$ cat config.mk
export PLATFORM = asap7
export DESIGN_NAME = fetch_stage
export DESIGN_NICKNAME = d
export VERILOG_FILES = /design/src/rtl/fetch_stage.sv
export SDC_FILE = /design/constraint.sdc
export NUM_CORES = 1
export LEC_CHECK = 0
export ABC_CLOCK_PERIOD_IN_PS = 300
export BUFFER_PORTS_ARGS = -buffer_cell BUFx2_ASAP7_75t_R
export CAP_MARGIN = 20
export CORE_UTILIZATION = 30
export CORNER = TC
export DETAILED_ROUTE_END_ITERATION = 12
export HOLD_SLACK_MARGIN = 6.0
export PLACE_DENSITY = 0.62
export SLEW_MARGIN = 5
export SYNTH_ARGS = -nofsm -noshare
export SYNTH_HDL_FRONTEND = slang
export SYNTH_SLANG_ARGS = --single-unit
$ cat constraint.sdc
# times in ps, capacitances in fF
create_clock -name clk_i -period 300 [get_ports clk_i]
set_clock_uncertainty 15 [all_clocks]
set_input_delay 60 -clock clk_i [delete_from_list [all_inputs] [get_ports clk_i]]
set_output_delay 60 -clock clk_i [all_outputs]
set_load 2 [all_outputs]
$ cat src/rtl/fetch_stage.sv
// Instruction-fetch front end: PC generation, in-order imem requests, and a small
// ring pairing each response with its PC before handing {pc, instr} to decode.
module fetch_stage #(
  parameter int unsigned      XLEN     = 32,
  parameter logic [XLEN-1:0]  RESET_PC = '0,
  parameter int unsigned      DEPTH    = 2
) (
  input  logic            clk_i,
  input  logic            reset_ni,
  output logic            imem_req_valid_o,
  input  logic            imem_req_ready_i,
  output logic [XLEN-1:0] imem_req_addr_o,
  input  logic            imem_rsp_valid_i,
  input  logic [31:0]     imem_rsp_data_i,
  input  logic            redirect_valid_i,
  input  logic [XLEN-1:0] redirect_pc_i,
  output logic            id_valid_o,
  input  logic            id_ready_i,
  output logic [XLEN-1:0] id_pc_o,
  output logic [31:0]     id_instr_o
);

  localparam int unsigned     PtrW     = (DEPTH > 1) ? $clog2(DEPTH) : 1;
  localparam int unsigned     CntW     = $clog2(DEPTH + 1);
  localparam logic [CntW:0]   DepthSum = (CntW + 1)'(DEPTH);

  logic [XLEN-1:0] pc_q, pc_d;
  logic [CntW-1:0] cnt_q, cnt_d;    // allocated entries
  logic [CntW-1:0] pend_q, pend_d;  // allocated but not yet filled
  logic [CntW-1:0] drop_q, drop_d;  // wrong-path responses still to discard
  logic [PtrW-1:0] head_q, head_d;
  logic [PtrW-1:0] tail_q, tail_d;
  logic [PtrW-1:0] fill_q, fill_d;
  logic [DEPTH-1:0] filled_q, filled_d;

  logic [XLEN-1:0] slot_pc_q    [DEPTH];
  logic [31:0]     slot_instr_q [DEPTH];

  logic req_room;
  logic accept;
  logic xfer;
  logic rsp_fill;

  logic unused_redirect_lsb;
  assign unused_redirect_lsb = ^redirect_pc_i[1:0];

  // Request side uses only registered occupancy, never imem_req_ready_i.
  always_comb begin
    req_room         = ({1'b0, cnt_q} + {1'b0, drop_q}) < DepthSum;
    imem_req_valid_o = reset_ni && !redirect_valid_i && req_room;
    imem_req_addr_o  = pc_q;
    id_valid_o       = reset_ni && filled_q[head_q];
    id_pc_o          = slot_pc_q[head_q];
    id_instr_o       = slot_instr_q[head_q];
  end

  assign accept   = imem_req_valid_o && imem_req_ready_i;
  assign xfer     = id_valid_o && id_ready_i;
  assign rsp_fill = imem_rsp_valid_i && (drop_q == '0) && !redirect_valid_i;

  always_comb begin
    pc_d     = pc_q;
    cnt_d    = cnt_q;
    pend_d   = pend_q;
    drop_d   = drop_q;
    head_d   = head_q;
    tail_d   = tail_q;
    fill_d   = fill_q;
    filled_d = filled_q;
    if (redirect_valid_i) begin
      // Every unfilled entry becomes a response to discard; a same-cycle response
      // retires one of them immediately.
      pc_d     = {redirect_pc_i[XLEN-1:2], 2'b00};
      cnt_d    = '0;
      pend_d   = '0;
      head_d   = '0;
      tail_d   = '0;
      fill_d   = '0;
      filled_d = '0;
      drop_d   = drop_q + pend_q - CntW'(imem_rsp_valid_i);
    end else begin
      if (accept) begin
        filled_d[tail_q] = 1'b0;
        tail_d           = tail_q + PtrW'(1);
        pc_d             = pc_q + XLEN'(4);
      end
      if (imem_rsp_valid_i) begin
        if (drop_q != '0) begin
          drop_d = drop_q - CntW'(1);
        end else begin
          filled_d[fill_q] = 1'b1;
          fill_d           = fill_q + PtrW'(1);
        end
      end
      if (xfer) begin
        filled_d[head_q] = 1'b0;
        head_d           = head_q + PtrW'(1);
      end
      cnt_d  = cnt_q + CntW'(accept) - CntW'(xfer);
      pend_d = pend_q + CntW'(accept) - CntW'(rsp_fill);
    end
  end

  always_ff @(posedge clk_i) begin
    if (!reset_ni) begin
      pc_q     <= RESET_PC;
      cnt_q    <= '0;
      pend_q   <= '0;
      drop_q   <= '0;
      head_q   <= '0;
      tail_q   <= '0;
      fill_q   <= '0;
      filled_q <= '0;
    end else begin
      pc_q     <= pc_d;
      cnt_q    <= cnt_d;
      pend_q   <= pend_d;
      drop_q   <= drop_d;
      head_q   <= head_d;
      tail_q   <= tail_d;
      fill_q   <= fill_d;
      filled_q <= filled_d;
    end
  end

  // Payload storage needs no reset; validity lives in filled_q.
  always_ff @(posedge clk_i) begin
    if (accept) begin
      slot_pc_q[tail_q] <= pc_q;
    end
    if (rsp_fill) begin
      slot_instr_q[fill_q] <= imem_rsp_data_i;
    end
  end

endmodule

==> summary.txt, run 1 <==
Critical path
  • Slowest CP cell: DFFHQNx3
  • Worst-path cell chain: BUFx6f -> BUFx12f -> NAND2x2 -> OA21x2 -> BUFx3
  • Delay-heaviest family, CP: flip-flops
  • CP max FO: 6
  • Crit-path max cell delay: 76 ps
  • Arr. time, crit path: 284 ps
  • Crit path capture type: output pin
  • Crit path required time: 225 ps
  • Startpoint class of the critical path: flip-flop
  • Crit Path Class: flip-flop to output pin
  • Worst Path Buf+Inv: 3

STA
  • Final setup violation count: 72
  • Max Transition Viols Final: 0
  • Worst Tran Pin Value: 77.8 ps
  • Setup ws final: -59.1 ps
  • F_max: 2790 MHz
  • RSZ-0062 raised after global routing: true
  • Post-route clock period utilization: 120%
  • Final TNS setup: -3415 ps
  • Worst slew margin: 75.7%
  • Fin crit period: 359 ps
  • Hold Slack: 11.0 ps
  • Final hold viol count: 0

Detailed routing
  • Starting DRT DRC Count: 129
  • Vias: 9373
  • Final WL: 2900 µm
  • DR vias/cell: 6.47
  • WL/cell: 2.00 µm
  • Drt drc: 0
  • Initial DRT Pass Iterations: 4
  • Final ANT Viol Nets: 0

Finish
  • Post-layout net count: 1363
  • Post-route cell area: 160 µm²
  • Fillers: 1976
  • Area growth, synth to finish: 35.6%
  • Layout cell share with drive strength beyond 1: 54.3%
  • Antenna Cells: 0

Yosys
  • Synth top area share: 40.9%
  • Seq/Total Area, Yosys: 40.9%
  • Yosys cell types: 33
  • Area leader, netlist: DFFHQNx1
  • Mapped Cells: 956
  • Ys Warns: 1
  • Post-Syn Area: 118 µm²
  • Synth async-reset ratio: 0%
  • Area contributors post-synth: DFFHQNx1 (41%), OA21x2 (17%), NAND2x1 (13%)
  • Top_reg_cell synth: DFFHQNx1
  • Syn_area_per_cell: 0.124 µm²
  • Yosys reg bits: 166

Worst hold path
  • Worst Hold Class: input port to flip-flop

Place
  • Gp weighted congestion: 0.536
  • Port bufs: 161
  • Hpwl dp: 2020 µm
  • Post-Place Cell Area: 137 µm²

CTS
  • TritonCTS clock tree: built
  • CTS Buffer Depth: 2
  • CTS root buf: BUFx4
  • Num CTS Buffers: 17
  • Worst skew pair latency: 88 ps
  • Clk slew on worst S/H paths: 17 ps
  • Clock Sinks: 166
  • H-tree Lvls: 4

Pwr
  • Worst VDD drop: 4460 µV
  • Leakage: 158 nW
  • Pwr Total: 0.00242 W
  • Power density over the cells: 15100 mW/mm²

GRT
  • First-pass GRT wire length: 4330 µm
  • Grt ovf: 0
  • Largest net degree at the start of global routing: 33
  • Vias in the first global route: 8465
  • GRT Resource Usage Total: 7.09%

Floorplan
  • # rows: 73
  • Starting density of the core: 30.3%
  • Core box area: 391 µm²
  • Die H: 21.9 µm
  • I/O pin total: 168
  • Chip width: 21.9 µm
  • Die ar.: 478 µm²

Job
  • Max_cap viols: 0

Outcome
  • Run status: finished, violations left
  • Failing checks: setup timing
kinds of logic after synthesis:
logic type / after synthesis / share of synthesized area [%]
other: 1 / 0.0370
AO/OA/AOI/OAI: 294 / 26.3
AND/OR/NAND/NOR: 295 / 22.4
buffers and inverters: 191 / 9.12
XOR/XNOR: 9 / 1.22
flip-flops: 166 / 40.9
through the flow:
stage	instances	util (%)	setup slack (ps)
floorplan	959	-	-13.1
global placement	1269	35.0	-9.04
detailed placement	1269	35.0	-10.0
CTS	1408	38.9	-60.2
global route	1449	41.1	-71.8
finish	1449	41.1	-59.1
power breakdown:
group          leakage, nW  internal [W]  switching, W
clock                 8.59      0.000388      0.000248
sequential            37.8      0.000909      0.000115
combinational          112      0.000463      0.000294
registers in the layout (all words and copies together) (netlist names), named ones only:
signal           flops
slot_instr_q        64
slot_pc_q           60
imem_req_addr_o     30
cnt_q                2
drop_q               2
filled_q             2
pend_q               2
fill_q               1
head_q               1
tail_q               1
synthesized netlist by cell type (6+ instances only):
library cell / n
AOI21x1: 6
DFFHQNx1: 166
OR4x1: 19
AND2x2: 17
OA21x2: 195
AND3x1: 12
NAND2x1: 170
NOR2x1: 42
OAI21x1: 14
BUFx2: 71
OR3x1: 18
AO32x1: 18
AO21x1: 41
INVx1: 115
XNOR2x2: 9
cell type report:
cell class,count,area [µm²],area share (%)
well taps,146,4.26,2.65
tie cells,4,0.175,0.109
inverters,115,5.26,3.28
flip-flops and latches,166,48.5,30.2
clock inverters,2,0.204,0.127
multi-input cells,598,61.0,38.0
repair buffers,391,35.5,22.1
clock buffers,27,5.57,3.47
per-layer routing:
layer	routed length (µm)	GRT usage [%]
M2	1180	16.2
M3	1380	13.7
M4	262	2.62
M5	81	2.11
M6	0	0
M7	0	0
final timing paths:
check,from,to,slack [ps],cells after the start
max reg2reg,drop_q[1],imem_req_addr_o[11],-11,7
max,flip-flop,id_pc_o[18],-59,5
min reg2reg,imem_req_addr_o[31],slot_pc_q[1][31],50,2
min,redirect_pc_i[17],imem_req_addr_o[17],11,5
worst register-to-register path: stages (launching register included):
cell      delay [ps]
DFFHQNx1          56
OA211x2           32
BUFx3             18
AND4x2            55
BUFx6f            33
AND4x1            33
XNOR2x2           37
AO22x2            26
timing repair:
action                                  in CTS  in global routing
hold buffers                                99                  2
gates resized for setup                     32                126
cloned                                       2                  6
pin swaps                                   10                 21
endpoints found under the setup margin      81                159
hold endpoints to repair                    94                  2
setup buffers                                9                 33
cells in the final DEF (no fill, tap or decap), types with 2 or more instances in the layout:
cell type,count
AND2x2,15
AND2x4,2
AND3x1,12
AND4x1,3
AO21x1,41
AO22x2,2
AO32x1,18
AOI211x1,5
AOI21x1,6
BUFx10,24
BUFx12f,10
BUFx2,226
BUFx24,2
BUFx3,108
BUFx4,2
BUFx4f,7
BUFx6f,39
DFFHQNx1,162
DFFHQNx2,3
INVx1,102
INVx2,11
INVx5,2
NAND2x1,141
NAND2x2,29
NOR2x1,41
NOR3x1,3
OA211x2,5
OA21x2,195
OA31x2,2
OAI21x1,14
OR2x2,4
OR3x1,16
OR3x2,2
OR4x1,18
OR5x1,5
TIELOx1,4
XNOR2x2,9
Note: power is estimated with default switching activity, not from simulation.
==> run 2, diff against run 1 <==
ABC_AREA = 1   (was default)
PLACE_DENSITY = 0.61   (was 0.62)
==> summary.txt, run 2 <==
Floorplan
  • # rows: 75 (was 73)
  • I/O pin total: 168 (unchanged)
  • Starting density of the core: 30.5% (was 30.3%)
  • Die ar.: 507 µm² (was 478 µm²)
  • Die H: 22.5 µm (was 21.9 µm)
  • Chip width: 22.5 µm (was 21.9 µm)
  • Core box area: 414 µm² (was 391 µm²)

STA
  • Hold Slack: 12.5 ps (was 11.0 ps)
  • Worst slew margin: 75.5% (was 75.7%)
  • RSZ-0062 raised after global routing: true (unchanged)
  • Post-route clock period utilization: 121% (was 120%)
  • F_max: 2750 MHz (was 2790 MHz)
  • Setup ws final: -63.4 ps (was -59.1 ps)
  • Max Transition Viols Final: 0 (unchanged)
  • Final setup violation count: 63 (was 72)
  • Final hold viol count: 0 (unchanged)
  • Worst Tran Pin Value: 78.4 ps (was 77.8 ps)
  • Fin crit period: 363 ps (was 359 ps)

Pwr
  • Worst VDD drop: 5060 µV (was 4460 µV)
  • Power density over the cells: 14400 mW/mm² (was 15100 mW/mm²)
  • Leakage: 153 nW (was 158 nW)

CTS
  • CTS root buf: BUFx4 (unchanged)
  • CTS Buffer Depth: 2 (unchanged)
  • H-tree Lvls: 4 (unchanged)
  • Num CTS Buffers: 17 (unchanged)
  • Clk slew on worst S/H paths: 18 ps (was 17 ps)
  • Clock Sinks: 166 (unchanged)
  • TritonCTS clock tree: built (unchanged)
  • Worst skew pair latency: 88 ps (about the same)

Critical path
  • Reg2Reg Depth: 8 (was 7)
  • Worst r2r src: cnt_q[1] (was drop_q[1])
  • Startpoint class of the critical path: flip-flop (unchanged)
  • Crit Path Class: flip-flop to output pin (unchanged)
  • Worst R2R End: slot_pc_q[1][24] (was imem_req_addr_o[11])
  • CP max FO: 38 (was 6)
  • Setup slack, reg-to-reg: 10 ps (was -11 ps)
  • Crit path capture type: output pin (unchanged)
  • Crit path required time: 225 ps (about the same)
  • Arr. time, crit path: 288 ps (was 284 ps)

Yosys
  • Synth cell count leaders: NOR2x1 (243), DFFHQNx1 (166), AO21x1 (136), INVx1 (111), AO21x2 (64) (was OA21x2 (195), NAND2x1 (170), DFFHQNx1 (166), INVx1 (115), BUFx2 (71))
  • Ys Warns: 1 (unchanged)
  • Cell with the most instances after synthesis: NOR2x1 (was OA21x2)
  • Synth async-reset ratio: 0% (unchanged)
  • Top_reg_cell synth: DFFHQNx1 (unchanged)
  • Area leader, netlist: DFFHQNx1 (unchanged)
  • Seq/Total Area, Yosys: 38.3% (was 40.9%)
  • Area contributors post-synth: DFFHQNx1 (38%), NOR2x1 (17%), AO21x1 (9.4%) (was DFFHQNx1 (41%), OA21x2 (17%), NAND2x1 (13%))
  • Mapped Cells: 1012 (was 956)
  • Synth top area share: 38.3% (was 40.9%)
  • Post-Syn Area: 126 µm² (was 118 µm²)
  • Syn_area_per_cell: 0.125 µm² (was 0.124 µm²)
  • Yosys reg bits: 166 (unchanged)
  • Yosys cell types: 30 (was 33)

Detailed routing
  • Final WL: 2880 µm (was 2900 µm)
  • Drt drc: 0 (unchanged)
  • Final ANT Viol Nets: 0 (unchanged)
  • DR vias/cell: 6.16 (was 6.47)
  • WL/cell: 1.92 µm (was 2.00 µm)
  • Starting DRT DRC Count: 178 (was 129)
  • Vias: 9233 (was 9373)
  • M3 routed WL: 1310 µm (was 1380 µm)
  • Initial DRT Pass Iterations: 4 (unchanged)
  • Routed wl M4: 224 µm (was 262 µm)
  • Wl on M2: 1240 µm (was 1180 µm)

Finish
  • Post-route cell area: 163 µm² (was 160 µm²)
  • Post-layout net count: 1407 (was 1363)
  • Most frequent cells in the layout: BUFx2 (250), NOR2x1 (221), DFFHQNx1 (162) (was BUFx2 (226), OA21x2 (195), DFFHQNx1 (162))
  • Largest register by flop count: slot_instr_q (unchanged)
  • Layout cell share with drive strength beyond 1: 41.7% (was 54.3%)
  • Area growth, synth to finish: 29.4% (was 35.6%)
  • Antenna Cells: 0 (unchanged)
  • Commonest non-fill, non-tap cell in the layout: BUFx2 (unchanged)
  • Largest register FFs: 64 (unchanged)

Place
  • Port bufs: 161 (unchanged)
  • Hpwl dp: 2070 µm (was 2020 µm)
  • Gp weighted congestion: 0.539 (was 0.536)
  • Post-Place Cell Area: 141 µm² (was 137 µm²)

Job
  • Max_cap viols: 0 (unchanged)

GRT
  • Grt ovf: 0 (unchanged)
  • GRT Resource Usage Total: 7.02% (was 7.09%)
  • Vias in the first global route: 8809 (was 8465)
  • Largest net degree at the start of global routing: 39 (was 33)
  • First-pass GRT wire length: 4480 µm (was 4330 µm)

Worst hold path
  • Hold path start: redirect_pc_i[11] (was redirect_pc_i[17])
  • Worst Hold Class: input port to flip-flop (unchanged)
  • Hold EP: imem_req_addr_o[11] (was imem_req_addr_o[17])
  • Hold depth: 4 (was 5)

Outcome
  • Run status: finished, violations left (unchanged)
  • Failing checks: setup timing (unchanged)
[run 2: cell types whose count changed after synthesis, sizes merged, moves of 19 or more]
cell,previous run,this run
NOR2,42,253
OA21,195,14
AO21,41,200
NAND2,170,64
AOI21,6,36
AOI22,1,24
OR4,19,0
[run 2: critical path: stages, from the launching register on]
cell	delay [ps]
DFFHQNx3	86
BUFx12f	32
NOR2x1	17
AO21x1	22
BUFx2	24
[run 2: stage by stage]
stage / total power (W) / setup WS [ps] / TNS (ps) / cells / utilization (%)
after global placement: 0.00162 / 1.04 / 0 / 1314 / 34.1
final: 0.00236 / -63.4 / -3521 / 1500 / 39.4
after global routing: 0.00244 / -78.2 / -4452 / 1500 / 39.4
after CTS: 0.00236 / -63.7 / -3651 / 1481 / 38.7
after detailed placement: 0.00163 / -2.35 / -4.53 / 1314 / 34.1
after floorplan: 0.00149 / 30.1 / 0 / 1015 / -
[run 2: cells by family (layout without fill, tap and decap cells)]
| group | count (synthesis) | count (layout) | share of synthesized area [%] |
|---|---|---|---|
| xor+xnor | 7 | 7 | 0.889 |
| other cells | 1 | 4 | 0.0346 |
| flops | 166 | 166 | 38.3 |
| simple gates | 365 | 365 | 27.2 |
| compound gates | 297 | 297 | 24.0 |
| buf+inv | 176 | 511 | 9.56 |
[run 2: report_power, final]
group          leakage (nW)  total, W  switching, W  internal (W)
Combinational           106  0.000634      0.000267      0.000367
Clock                  9.69  0.000693      0.000260      0.000433
Sequential             37.7   0.00103      0.000128      0.000905
Total                   153   0.00236      0.000654       0.00170
[run 2: worst max path at each step]
stage                     startpoint                  end  slack, ps  depth (start not counted)
floorplan                   reset_ni             cnt_q[1]         30                          8
global placement    redirect_valid_i  imem_req_addr_o[11]          1                          8
detailed placement  redirect_valid_i             cnt_q[1]         -2                          9
CTS                        flip-flop        id_instr_o[3]        -64                          5
global route               flip-flop          id_pc_o[19]        -78                          5
finish                     flip-flop          id_pc_o[24]        -63                          4
[run 2: area by class of cell]
type                            instances  area (µm²)
Fill cell                            2012         251
Multi-Input combinational cell        669        67.1
Sequential cell                       166        48.5
Timing Repair Buffer                  364        31.4
Clock buffer                           27        6.08
Inverter                              115        5.47
Tap cell                              150        4.37
Clock inverter                          5       0.408
Tie cell                                4       0.175
[run 2: what timing repair did]
item                                    in CTS  in global routing
setup buffers                                9                 16
pin swaps                                    3                  3
endpoints found under the setup margin      82                 99
resized for setup                           64                 35
hold endpoints to repair                    95                  1
cloned                                       6                  2
hold buffers                               120                  1
[run 2: per-layer routing]
layer	vias to the layer above	part of all wire, %	track usage [%]
M7	-	0	0
M5	0	3.6	2.23
M2	4866	43	16.5
M4	112	7.8	2.23
M6	0	0	0
M1	3872	-	-
M3	383	46	13.4
